`config.mk`:
```
export PLATFORM = asap7
export DESIGN_NAME = dkong_dma
export DESIGN_NICKNAME = d
export VERILOG_FILES = /design/src/rtl/dkong_dma_pkg.sv /design/src/rtl/dkong_dma_regs.sv /design/src/rtl/dkong_dma.sv
export SDC_FILE = /design/constraint.sdc
export NUM_CORES = 1
export LEC_CHECK = 0
export ABC_AREA = 1
export BUFFER_PORTS_ARGS = -buffer_cell BUFx2_ASAP7_75t_R
export CAP_MARGIN = 20
export CORE_MARGIN = 1
export CORE_UTILIZATION = 50
export CORNER = WC
export CTS_CLUSTER_SIZE = 14
export DETAILED_ROUTE_END_ITERATION = 10
export HOLD_SLACK_MARGIN = 3.0
export PLACE_DENSITY = 0.77
export SYNTH_ARGS = -nofsm -noshare
export SYNTH_HDL_FRONTEND = slang
export SYNTH_HIERARCHICAL = 1
export SYNTH_MINIMUM_KEEP_SIZE = 0
export SYNTH_SLANG_ARGS = --single-unit
```
`constraint.sdc`:
```
# times in ps, capacitances in fF
create_clock -name masterclk -period 740 [get_ports masterclk]
set_clock_uncertainty 5 [all_clocks]
set_input_delay 148 -clock masterclk [delete_from_list [all_inputs] [get_ports masterclk]]
set_output_delay 148 -clock masterclk [all_outputs]
set_load 10 [all_outputs]
```
`src/rtl/dkong_dma_pkg.sv`:
```
// dkong_dma_pkg: shared types and constants for the object-RAM DMA engine.
// Holds the Z80 bus bundles, register offsets, CTRL bit positions, FSM states.
package dkong_dma_pkg;

   // Master-side bus bundle, mirrors the Z80 bus header layout.
   typedef struct packed {
      logic [15:0] addr;
      logic [7:0]  dmaster;
      logic        rdn;
      logic        wrn;
      logic        inta;
   } Z80MasterBus;

   // Slave-side return bundle.
   typedef struct packed {
      logic [7:0] dslave;
      logic       mwait;
   } Z80SlaveBus;

   localparam logic [3:0] REG_SRC  = 4'h0;
   localparam logic [3:0] REG_DST  = 4'h1;
   localparam logic [3:0] REG_LEN  = 4'h2;
   localparam logic [3:0] REG_CTRL = 4'h8;

   localparam int CTRL_EN   = 0;
   localparam int CTRL_AUTO = 1;

   typedef enum logic [2:0] {
      S_IDLE,
      S_REQ,
      S_RD,
      S_WR,
      S_INC,
      S_DONE
   } dma_state_t;

   // Replace one byte of a 16-bit register; hi selects the upper byte.
   function automatic logic [15:0] put_byte(
      input logic [15:0] v,
      input logic        hi,
      input logic [7:0]  b
   );
      logic [15:0] r;
      r = v;
      if (hi) r[15:8] = b;
      else    r[7:0]  = b;
      return r;
   endfunction

endpackage

```
`src/rtl/dkong_dma_regs.sv`:
```
// dkong_dma_regs: CPU-visible register file, byte pointer, shadows, status.
// Ports: ibus/ena register access in, obus readback out, done from the FSM,
// src_sh/dst_sh/len_sh shadow values, en/autoload control bits, tc status.
module dkong_dma_regs
   import dkong_dma_pkg::*;
#(
   parameter int LEN_W = 14
) (
   input  logic              masterclk,
   input  logic              rst_n,
   input  logic              ena,
   input  Z80MasterBus       ibus,
   output Z80SlaveBus        obus,
   input  logic              done,
   output logic [15:0]       src_sh,
   output logic [15:0]       dst_sh,
   output logic [LEN_W-1:0]  len_sh,
   output logic              en,
   output logic              autoload,
   output logic              tc
);

   logic              wr_req;
   logic              rd_req;
   logic              wr_q;
   logic              rd_q;
   logic              wr_stb;
   logic              rd_stb;
   logic [3:0]        off;
   logic [7:0]        wd;

   logic [15:0]       src_r;
   logic [15:0]       dst_r;
   logic [LEN_W-1:0]  len_r;
   logic              ptr;

   logic [15:0]       src_nx;
   logic [15:0]       dst_nx;
   logic [LEN_W-1:0]  len_nx;
   logic [15:0]       len16;
   logic              ptr_nx;
   logic              en_nx;
   logic              auto_nx;
   logic              tc_nx;

   logic              unused;

   assign off    = ibus.addr[3:0];
   assign wd     = ibus.dmaster;
   assign wr_req = ena & ~ibus.wrn;
   assign rd_req = ena & ~ibus.rdn;

   // A CPU access may hold its strobe for several clocks; act once per
   // access so the byte pointer advances exactly one step.
   assign wr_stb = wr_req & ~wr_q;
   assign rd_stb = rd_req & ~rd_q;

   assign unused = ^{ibus.addr[15:4], ibus.inta};

   always_comb begin
      obus.mwait  = 1'b1;
      obus.dslave = 8'h00;
      if (ena && off == REG_CTRL) begin
         obus.dslave = {7'b0, tc};
      end
   end

   always_comb begin
      src_nx  = src_r;
      dst_nx  = dst_r;
      len_nx  = len_r;
      len16   = 16'(len_r);
      ptr_nx  = ptr;
      en_nx   = en;
      auto_nx = autoload;
      tc_nx   = tc;

      if (rd_stb && off == REG_CTRL) begin
         tc_nx = 1'b0;
      end

      if (done) begin
         tc_nx = 1'b1;
         if (!autoload) begin
            en_nx = 1'b0;
         end
      end

      if (wr_stb) begin
         unique case (off)
            REG_SRC: begin
               src_nx = put_byte(src_r, ptr, wd);
               ptr_nx = ~ptr;
            end
            REG_DST: begin
               dst_nx = put_byte(dst_r, ptr, wd);
               ptr_nx = ~ptr;
            end
            REG_LEN: begin
               // Bits above LEN_W are dropped here.
               len16  = put_byte(16'(len_r), ptr, wd);
               len_nx = len16[LEN_W-1:0];
               ptr_nx = ~ptr;
            end
            REG_CTRL: begin
               en_nx   = wd[CTRL_EN];
               auto_nx = wd[CTRL_AUTO];
               ptr_nx  = 1'b0;
            end
            default: begin
            end
         endcase
      end
   end

   always_ff @(posedge masterclk) begin
      if (!rst_n) begin
         wr_q     <= 1'b0;
         rd_q     <= 1'b0;
         src_r    <= 16'h0000;
         dst_r    <= 16'h0000;
         len_r    <= '0;
         src_sh   <= 16'h0000;
         dst_sh   <= 16'h0000;
         len_sh   <= '0;
         ptr      <= 1'b0;
         en       <= 1'b0;
         autoload <= 1'b0;
         tc       <= 1'b0;
      end else begin
         wr_q     <= wr_req;
         rd_q     <= rd_req;
         src_r    <= src_nx;
         dst_r    <= dst_nx;
         len_r    <= len_nx;
         ptr      <= ptr_nx;
         en       <= en_nx;
         autoload <= auto_nx;
         tc       <= tc_nx;
         if (wr_stb) begin
            src_sh <= src_nx;
            dst_sh <= dst_nx;
            len_sh <= len_nx;
         end
      end
   end

endmodule

```
`src/rtl/dkong_dma.sv`:
```
// dkong_dma: single-channel bus-master DMA, work RAM to object RAM.
// Ports: masterclk/rst_n, ena+ibus/obus register port, dma_rdy trigger,
// busrq_n/busak_n CPU handshake, mbus/mbus_in master port, msel, tc.
module dkong_dma
   import dkong_dma_pkg::*;
#(
   parameter int ACC_CYCLES = 2,
   parameter int LEN_W      = 14
) (
   input  logic        masterclk,
   input  logic        rst_n,
   input  logic        ena,
   input  Z80MasterBus ibus,
   output Z80SlaveBus  obus,
   input  logic        dma_rdy,
   output logic        busrq_n,
   input  logic        busak_n,
   output Z80MasterBus mbus,
   input  Z80SlaveBus  mbus_in,
   output logic        msel,
   output logic        tc
);

   localparam int ACW =
      (ACC_CYCLES > 1) ? $clog2(ACC_CYCLES) : 1;
   localparam logic [ACW-1:0] ACC_LAST =
      ACW'(ACC_CYCLES - 1);
   localparam logic [LEN_W-1:0] CNT_ONE = 1;

   dma_state_t        state;
   dma_state_t        state_nx;

   logic              rdy_q;
   logic              trig_q;

   logic [15:0]       src_w;
   logic [15:0]       dst_w;
   logic [LEN_W-1:0]  cnt_w;
   logic [7:0]        data_q;
   logic [ACW-1:0]    acc;

   logic [15:0]       src_nx;
   logic [15:0]       dst_nx;
   logic [LEN_W-1:0]  cnt_nx;
   logic [7:0]        data_nx;
   logic [ACW-1:0]    acc_nx;

   logic [15:0]       src_sh;
   logic [15:0]       dst_sh;
   logic [LEN_W-1:0]  len_sh;
   logic              en;
   logic              autoload;
   logic              done;

   assign done = (state == S_DONE);

   dkong_dma_regs #(
      .LEN_W (LEN_W)
   ) u_regs (
      .masterclk (masterclk),
      .rst_n     (rst_n),
      .ena       (ena),
      .ibus      (ibus),
      .obus      (obus),
      .done      (done),
      .src_sh    (src_sh),
      .dst_sh    (dst_sh),
      .len_sh    (len_sh),
      .en        (en),
      .autoload  (autoload),
      .tc        (tc)
   );

   always_ff @(posedge masterclk) begin
      if (!rst_n) begin
         state  <= S_IDLE;
         rdy_q  <= 1'b0;
         trig_q <= 1'b0;
         src_w  <= 16'h0000;
         dst_w  <= 16'h0000;
         cnt_w  <= '0;
         data_q <= 8'h00;
         acc    <= '0;
      end else begin
         state  <= state_nx;
         rdy_q  <= dma_rdy;
         // Registered edge: adds the extra cycle before REQ.
         trig_q <= dma_rdy & ~rdy_q;
         src_w  <= src_nx;
         dst_w  <= dst_nx;
         cnt_w  <= cnt_nx;
         data_q <= data_nx;
         acc    <= acc_nx;
      end
   end

   always_comb begin
      state_nx     = state;
      src_nx       = src_w;
      dst_nx       = dst_w;
      cnt_nx       = cnt_w;
      data_nx      = data_q;
      acc_nx       = acc;
      busrq_n      = 1'b1;
      msel         = 1'b0;
      mbus.addr    = 16'h0000;
      mbus.dmaster = 8'h00;
      mbus.rdn     = 1'b1;
      mbus.wrn     = 1'b1;
      mbus.inta    = 1'b1;

      unique case (state)
         S_IDLE: begin
            src_nx = src_sh;
            dst_nx = dst_sh;
            cnt_nx = len_sh;
            acc_nx = '0;
            if (trig_q && en) begin
               state_nx = S_REQ;
            end
         end
         S_REQ: begin
            busrq_n = 1'b0;
            if (!en) begin
               state_nx = S_IDLE;
            end else if (!busak_n) begin
               state_nx = S_RD;
            end
         end
         S_RD: begin
            busrq_n   = 1'b0;
            msel      = 1'b1;
            mbus.addr = src_w;
            mbus.rdn  = 1'b0;
            // acc only advances on cycles the slave is ready.
            if (mbus_in.mwait) begin
               if (acc == ACC_LAST) begin
                  data_nx  = mbus_in.dslave;
                  acc_nx   = '0;
                  state_nx = S_WR;
               end else begin
                  acc_nx = acc + ACW'(1);
               end
            end
         end
         S_WR: begin
            busrq_n      = 1'b0;
            msel         = 1'b1;
            mbus.addr    = dst_w;
            mbus.dmaster = data_q;
            mbus.wrn     = 1'b0;
            if (mbus_in.mwait) begin
               if (acc == ACC_LAST) begin
                  acc_nx   = '0;
                  state_nx = S_INC;
               end else begin
                  acc_nx = acc + ACW'(1);
               end
            end
         end
         S_INC: begin
            busrq_n = 1'b0;
            msel    = 1'b1;
            src_nx  = src_w + 16'd1;
            dst_nx  = dst_w + 16'd1;
            if (cnt_w == '0) begin
               state_nx = S_DONE;
            end else begin
               cnt_nx   = cnt_w - CNT_ONE;
               state_nx = S_RD;
            end
         end
         S_DONE: begin
            state_nx = S_IDLE;
         end
         default: begin
            state_nx = S_IDLE;
         end
      endcase
   end

endmodule
```
==> Flow_metrics.wiki, run 1 <==
{| class="wikitable"
! Metric !! Value
|-
| Outcome || finished, final reports clean
|-
| Final Hold Violating Endpoints || 0
|-
| Synth async-reset ratio || 0%
|-
| Core Box Area || 293 sq um
|-
| Post-route worst hold slack || 45.3 ps
|-
| Clock Path Buffers || 2
|-
| Class of the most critical hold timing path || input port to register
|-
| 1st-pass router iterations || 4
|-
| Cell chosen for the clock root || BUFx4
|-
| Fraction of synthesized cell area taken by the top area cell type || 30.9%
|-
| Post-layout minimum cycle time || 713 ps
|-
| Drc violations || 0
|-
| Net switching power of the design || 0.198 mW
|-
| Vias after detailed routing || 10000
|-
| Number of max-cap violations || 0
|-
| Slew at the pin closest to its max-slew limit || 238 ps
|-
| Detail Placement HPWL || 1990 um
|-
| Setup repair after global routing missed its margin || no
|-
| Total count of max-transition violations in the final report || 0
|-
| Clock tree from TritonCTS || built
|-
| Via count of the first global-routing pass || 9170
|-
| Total number of placement rows || 63
|-
| Normalized max-slew margin || 25.7%
|-
| GRT Resource Usage Total || 9.45%
|-
| Warnings from Yosys || 33
|-
| Depth of the CTS H-tree || 4
|-
| Crit path max fanout || 17
|-
| Die span in y || 19.3 um
|-
| Internal power summed over all cells || 0.389 mW
|-
| Average wire per cell in the routed design || 1.97 um
|-
| Netlist area before placement || 149 sq um
|-
| Starting density of the core || 50.9%
|-
| Capturing element type of the critical path || output port
|-
| Most numerous cell types in the synthesized netlist || 204 x NOR2x1, 189 x AOI21x1, 158 x DFFHQNx1, 148 x INVx1, 108 x NAND2x1
|-
| Total placed instance area || 150 sq um
|-
| Net switching share of the total power || 33.7%
|-
| Detailed Route Iter0 Violations || 257
|-
| Post-CTS resize count || 0
|-
| Clock network latency to the later pin of the worst-skew pair || 126 ps
|-
| Ratio of total power to cell area || 3770 mW/mm^2
|-
| Final clock period utilization by the worst path || 96.3%
|-
| Area used by multi-input combinational logic || 86.7 sq um
|-
| Share of layout cells above drive strength 1 || 20.8%
|-
| Die Area || 371 sq um
|-
| Pin count of the biggest net entering global routing || 64
|-
| Ant. Diodes || 0
|-
| Number of instances in the synthesized netlist || 1280
|-
| Top-count cell post-synth || NOR2x1
|-
| Post-synth top area cell || DFFHQNx1
|-
| Clock-pin slew on the worst setup and hold paths || 23 ps
|-
| Final setup TNS || 0 ps
|-
| IO Pins || 80
|-
| Mean instance size in the synthesized netlist || 0.117 sq um
|-
| Portion of total power attributed to the clock network || 35.8%
|-
| Synthesis-to-layout area growth || 4.68%
|-
| Max VDD drop || 1.86 mV
|-
| Share of total power in sequential cells || 37.2%
|-
| Summed area of non-filler cells in the final layout || 156 sq um
|-
| Required time of the worst setup path || 587 ps
|-
| Total wire length after detailed routing || 2790 um
|-
| Antenna violation net count after detailed routing || 0
|-
| Layout Nets || 1315
|-
| Fill cells || 1491
|-
| Prevailing post-synth register cell || DFFHQNx1
|-
| Final number of setup-violating endpoints || 0
|-
| Biggest area contributors in the synthesized netlist || DFFHQNx1 31%, AOI21x1 15%, NOR2x1 12%, OAI21x1 6.6%, NAND2x1 6.3%
|-
| Gp weighted congestion || 0.563
|-
| Total design power || 0.589 mW
|-
| Post-CTS setup-driven buffer insertion count || 0
|-
| Avg Vias per Cell || 7.09
|-
| FF+latch area || 46.1 sq um
|-
| Number of synthesized register bits || 158
|-
| Width of the die || 19.3 um
|-
| Maximum clock frequency || 1400 MHz
|-
| Clock sink count || 158
|-
| Arr. time, crit path || 560 ps
|-
| Static leakage power || 1990 nW
|-
| Number of buffers added to fix hold violations after cts || 0
|-
| Total CTS buffers || 17
|-
| Count of different cell masters after synthesis || 37
|-
| Sequential cell area fraction in the yosys report || 30.9%
|-
| Port Buffer Count || 57
|-
| Grt total ovfl || 0
|-
| Critical Path Start Type || register
|-
| Relative contribution of combinational cells to total power || 27.0%
|-
| Wire length of the first global-routing pass || 4540 um
|-
| Critical setup path kind || register to output port
|}
layout make-up:
| cell class | instances | share of cell area, % |
|---|---|---|
| Clock buffer | 30 | 3.88 |
| Clock inverter | 2 | 0.140 |
| Inverter | 161 | 4.72 |
| Multi-Input combinational cell | 853 | 55.5 |
| Sequential cell | 158 | 29.5 |
| Tap cell | 126 | 2.35 |
| Tie cell | 9 | 0.252 |
| Timing Repair Buffer | 74 | 3.61 |
critical path, cell delays in order (launching register included):
cell and delay [ps]:
DFFHQNx1 108, INVx1 79, AND3x1 117, AO32x1 64
BUFx2 62
power by group through the flow:
| stage | sequential [mW] | clock, mW | combinational, mW |
|---|---|---|---|
| finish | 0.219 | 0.211 | 0.159 |
| global route | 0.220 | 0.219 | 0.167 |
| CTS | 0.219 | 0.212 | 0.159 |
| detailed placement | 0.226 | 0 | 0.158 |
| global placement | 0.226 | 0 | 0.158 |
| floorplan | 0.224 | 0 | 0.152 |
through the flow:
step	util (%)	cells	setup slack [ps]
after floorplan	-	1286	132
after global placement	51.1	1381	169
after detailed placement	51.1	1381	160
after CTS	53.3	1413	24.7
after global routing	53.3	1413	0.693
final	53.3	1413	27.1
layer usage:
| layer | GRT usage (%) | up-vias | wire length, um |
|---|---|---|---|
| M1 | - | 4052 | - |
| M2 | 24.7 | 5428 | 1210 |
| M3 | 17.4 | 503 | 1260 |
| M4 | 2.49 | 38 | 284 |
| M5 | 1.66 | 0 | 36 |
| M6 | 0 | 0 | 0 |
| M7 | 0 | - | 0 |
path summary, 6_finish.rpt:
path	from	to	slack, ps	cells after the start
max	state[0]	mbus[19]	27	4
min	dma_rdy	trig_q	45	2
max reg2reg	state[1]	data_q[5]	230	6
min reg2reg	rdy_q	trig_q	70	1
registers in the layout, indices dropped and copies added, names as in the netlist:
signal / flops
u_regs/len_r: 14
u_regs/rd_q: 1
data_q: 8
u_regs/dst_r: 16
u_regs/en: 1
u_regs/src_sh: 16
u_regs/ptr: 1
u_regs/autoload: 1
dst_w: 16
u_regs/dst_sh: 16
u_regs/src_r: 16
trig_q: 1
u_regs/wr_q: 1
rdy_q: 1
src_w: 16
cnt_w: 14
u_regs/len_sh: 14
u_regs/tc: 1
acc: 1
state: 3
placed cells by master (no fill, tap or decap), types with 15 or more instances in the layout:
master and instances:
AND3x1 30, INVx1 146, AND2x2 51, BUFx10 23
NOR2x1 204, DFFHQNx1 157, BUFx2 67, AO32x1 21
OAI21x1 84, AO21x1 34, OA21x2 15, AOI21x1 189
OR2x2 48, NAND2x1 108
cells by family (layout without fill, tap and decap cells):
kind of cell           Yosys count  in the layout  share of synthesized area [%]
flip-flops                     158            158                           30.9
XOR/XNOR                         5              5                          0.538
other                            3              9                         0.0880
buffers and inverters          266            267                           10.9
AND/OR/NAND/NOR                482            482                           29.5
AO/OA/AOI/OAI                  366            366                           28.1
Note: power is estimated with default switching activity, not from simulation.
==> run 2, diff against run 1 <==
Settings changed: CORE_UTILIZATION 50 to 45, PLACE_DENSITY 0.77 to 0.71.
==> run 2 against run 1 <==
Setup slack better by 11 ps; clock power down 11%; utilization down 5.9 points; critical path depth up 2; clock-buffer cell count down 7; worst hold slack worse by 2.5 ps; final area down 0.30%; non-clock buffer count down 1; global-route usage down 0.89 points; flip-flop and latch count unchanged; power down 4.0%; combinational power about the same.
==> Flow_metrics.wiki, run 2 (same netlist as run 1, synthesis figures left out) <==
{| class="wikitable"
! Metric !! Value
|-
| Ratio of total power to cell area || 3630 mW/mm^2 (-3.7%)
|-
| Avg Vias per Cell || 6.93 (-2.3%)
|-
| Pin count of the biggest net entering global routing || 76 (+19%)
|-
| Required time of the worst setup path || 587 ps (about the same)
|-
| Share of layout cells above drive strength 1 || 20.8% (-0.045 points)
|-
| Post-route insts no fill || 1419 (+0.42%)
|-
| Total design power || 0.566 mW (-4.0%)
|-
| Area used by multi-input combinational logic || 86.7 sq um (about the same)
|-
| Final Hold Violating Endpoints || 0 (unchanged)
|-
| Final number of setup-violating endpoints || 0 (unchanged)
|-
| Fill cells || 1653 (+11%)
|-
| Wire length of the first global-routing pass || 4520 um (-0.44%)
|-
| M3 routed WL || 1300 um (+3.2%)
|-
| Number of buffers added to fix hold violations after cts || 0 (unchanged)
|-
| FF+latch area || 46.1 sq um (unchanged)
|-
| Post-layout minimum cycle time || 702 ps (-11.3 ps)
|-
| Starting density of the core || 45.4% (-5.5 points)
|-
| Detailed Route Iter0 Violations || 178 (-31%)
|-
| Static leakage power || 1970 nW (-1.0%)
|-
| Width of the die || 20.2 um (+4.8%)
|-
| Capturing element type of the critical path || output port
|-
| Setup repair after global routing missed its margin || no
|-
| Drc violations || 0 (unchanged)
|-
| Cell count after placement || 1388 (+0.51%)
|-
| Arr. time, crit path || 549 ps (-11 ps)
|-
| Vias after detailed routing || 9833 (-1.9%)
|-
| Routed M4 length || 262 um (-7.7%)
|-
| Clock sink count || 158 (unchanged)
|-
| Post-route worst hold slack || 42.7 ps (-2.51 ps)
|-
| Antenna violation net count after detailed routing || 0 (unchanged)
|-
| Post-layout worst setup margin || 38.3 ps (+11.3 ps)
|-
| Total wire length after detailed routing || 2820 um (+1.2%)
|-
| Critical setup path kind || register to output port
|-
| Summed area of non-filler cells in the final layout || 156 sq um (-0.30%)
|-
| Post-CTS setup-driven buffer insertion count || 0 (unchanged)
|-
| Most common cell after layout, fill and taps aside || NOR2x1
|-
| Highest routed metal layer || M5
|-
| Slew at the pin closest to its max-slew limit || 255 ps (+17.3 ps)
|-
| Grt total ovfl || 0 (unchanged)
|-
| Via count of the first global-routing pass || 9087 (-0.91%)
|-
| Final core utilization || 47.4% (-5.9 points)
|-
| Total count of max-transition violations in the final report || 0 (unchanged)
|-
| Clock-pin slew on the worst setup and hold paths || 26 ps (+3 ps)
|-
| Total CTS buffers || 17 (unchanged)
|-
| Wl on M2 || 1230 um (+1.5%)
|-
| 1st-pass router iterations || 4 (unchanged)
|-
| Worst slack at placement || 160 ps (+0.0510 ps)
|-
| Clock network latency to the later pin of the worst-skew pair || 126 ps (about the same)
|-
| Detail Placement HPWL || 2000 um (+0.58%)
|-
| GRT Resource Usage Total || 8.56% (-0.89 points)
|-
| Clock tree from TritonCTS || built
|-
| IO Pins || 80 (unchanged)
|-
| Maximum clock frequency || 1430 MHz (+1.6%)
|-
| Crit path max fanout || 10 (-7)
|-
| Port Buffer Count || 57 (unchanged)
|-
| Critical Path Start Type || register
|-
| Die Area || 408 sq um (+9.9%)
|-
| Average wire per cell in the routed design || 1.99 um (+0.79%)
|-
| Synthesis-to-layout area growth || 4.37%
|-
| Layout Nets || 1314 (-0.076%)
|-
| Core Box Area || 328 sq um (+12%)
|-
| Total placed instance area || 150 sq um (+0.14%)
|-
| Number of max-cap violations || 0 (unchanged)
|-
| Final setup TNS || 0 ps (unchanged)
|-
| Gp weighted congestion || 0.553 (-1.9%)
|-
| Final clock period utilization by the worst path || 94.8% (-1.5 points)
|-
| Total number of placement rows || 67 (+6.3%)
|-
| Normalized max-slew margin || 20.3% (-5.4 points)
|-
| Depth of the CTS H-tree || 4 (unchanged)
|-
| Outcome || finished, final reports clean
|-
| Ant. Diodes || 0 (unchanged)
|-
| Max VDD drop || 2.07 mV (+11%)
|-
| Cell chosen for the clock root || BUFx4
|-
| Clock Path Buffers || 2 (unchanged)
|-
| Class of the most critical hold timing path || input port to register
|-
| Die span in y || 20.2 um (+4.8%)
|-
| Top library cells by usage in the layout, fill and taps aside || 204 x NOR2x1, 189 x AOI21x1, 157 x DFFHQNx1
|}
==> run 2: cell types whose count changed in the layout (fill, tap and decap cells not counted) <==
cell / previous run / this run
BUFx2: 67 / 65
INVx5: 2 / 3
CKINVDCx5p33: 0 / 1
BUFx4f: 2 / 3
AND3x1: 30 / 29
BUFx6f: 0 / 1
BUFx10: 23 / 18
BUFx3: 5 / 3
BUFx24: 2 / 1
AND3x2: 0 / 1
INVx6: 1 / 3
INVx3: 0 / 2
==> run 2: path summary, 6_finish.rpt <==
check,startpoint,end,slack [ps],cells past startpoint
worst max-delay path,state[2],busrq_n,38,6
worst min-delay path,dma_rdy,trig_q,43,2
worst max register to register,state[1],dst_w[5],187,6
worst min register to register,rdy_q,trig_q,70,1
==> run 2: what timing repair did <==
item	in CTS	in global routing
endpoints found under the setup margin	0	1
gates resized for setup	0	1
endpoints found under the hold margin	0	0
==> run 2: layout make-up <==
class | instances | area share [%]
Multi-Input combinational cell | 853 | 55.7
Sequential cell | 158 | 29.6
Inverter | 161 | 4.73
Timing Repair Buffer | 73 | 3.61
Clock buffer | 23 | 2.93
Tap cell | 134 | 2.51
Clock inverter | 8 | 0.656
Tie cell | 9 | 0.253
==> run 2: power by group <==
part	leakage (nW)	total, mW	switching (mW)	internal (mW)
Clock	108	0.187	0.0814	0.105
Combinational	1460	0.160	0.115	0.0440
Sequential	399	0.219	0.00757	0.211
Total	1970	0.566	0.204	0.360
==> run 2: worst max-delay path, stage by stage (launching register included) <==
cell and delay [ps]:
DFFHQNx1 140, INVx2 59, NOR2x1 71, INVx1 39, NAND2x1 34, NOR2x1 19, BUFx2 57
==> run 2: per-layer routing <==
layer | track usage, % | vias to the layer above
M3 | 16.1 | 459
M5 | 1.38 | 0
M2 | 21.8 | 5293
M6 | 0 | 0
M1 | - | 4049
M7 | 0 | -
M4 | 2.49 | 32
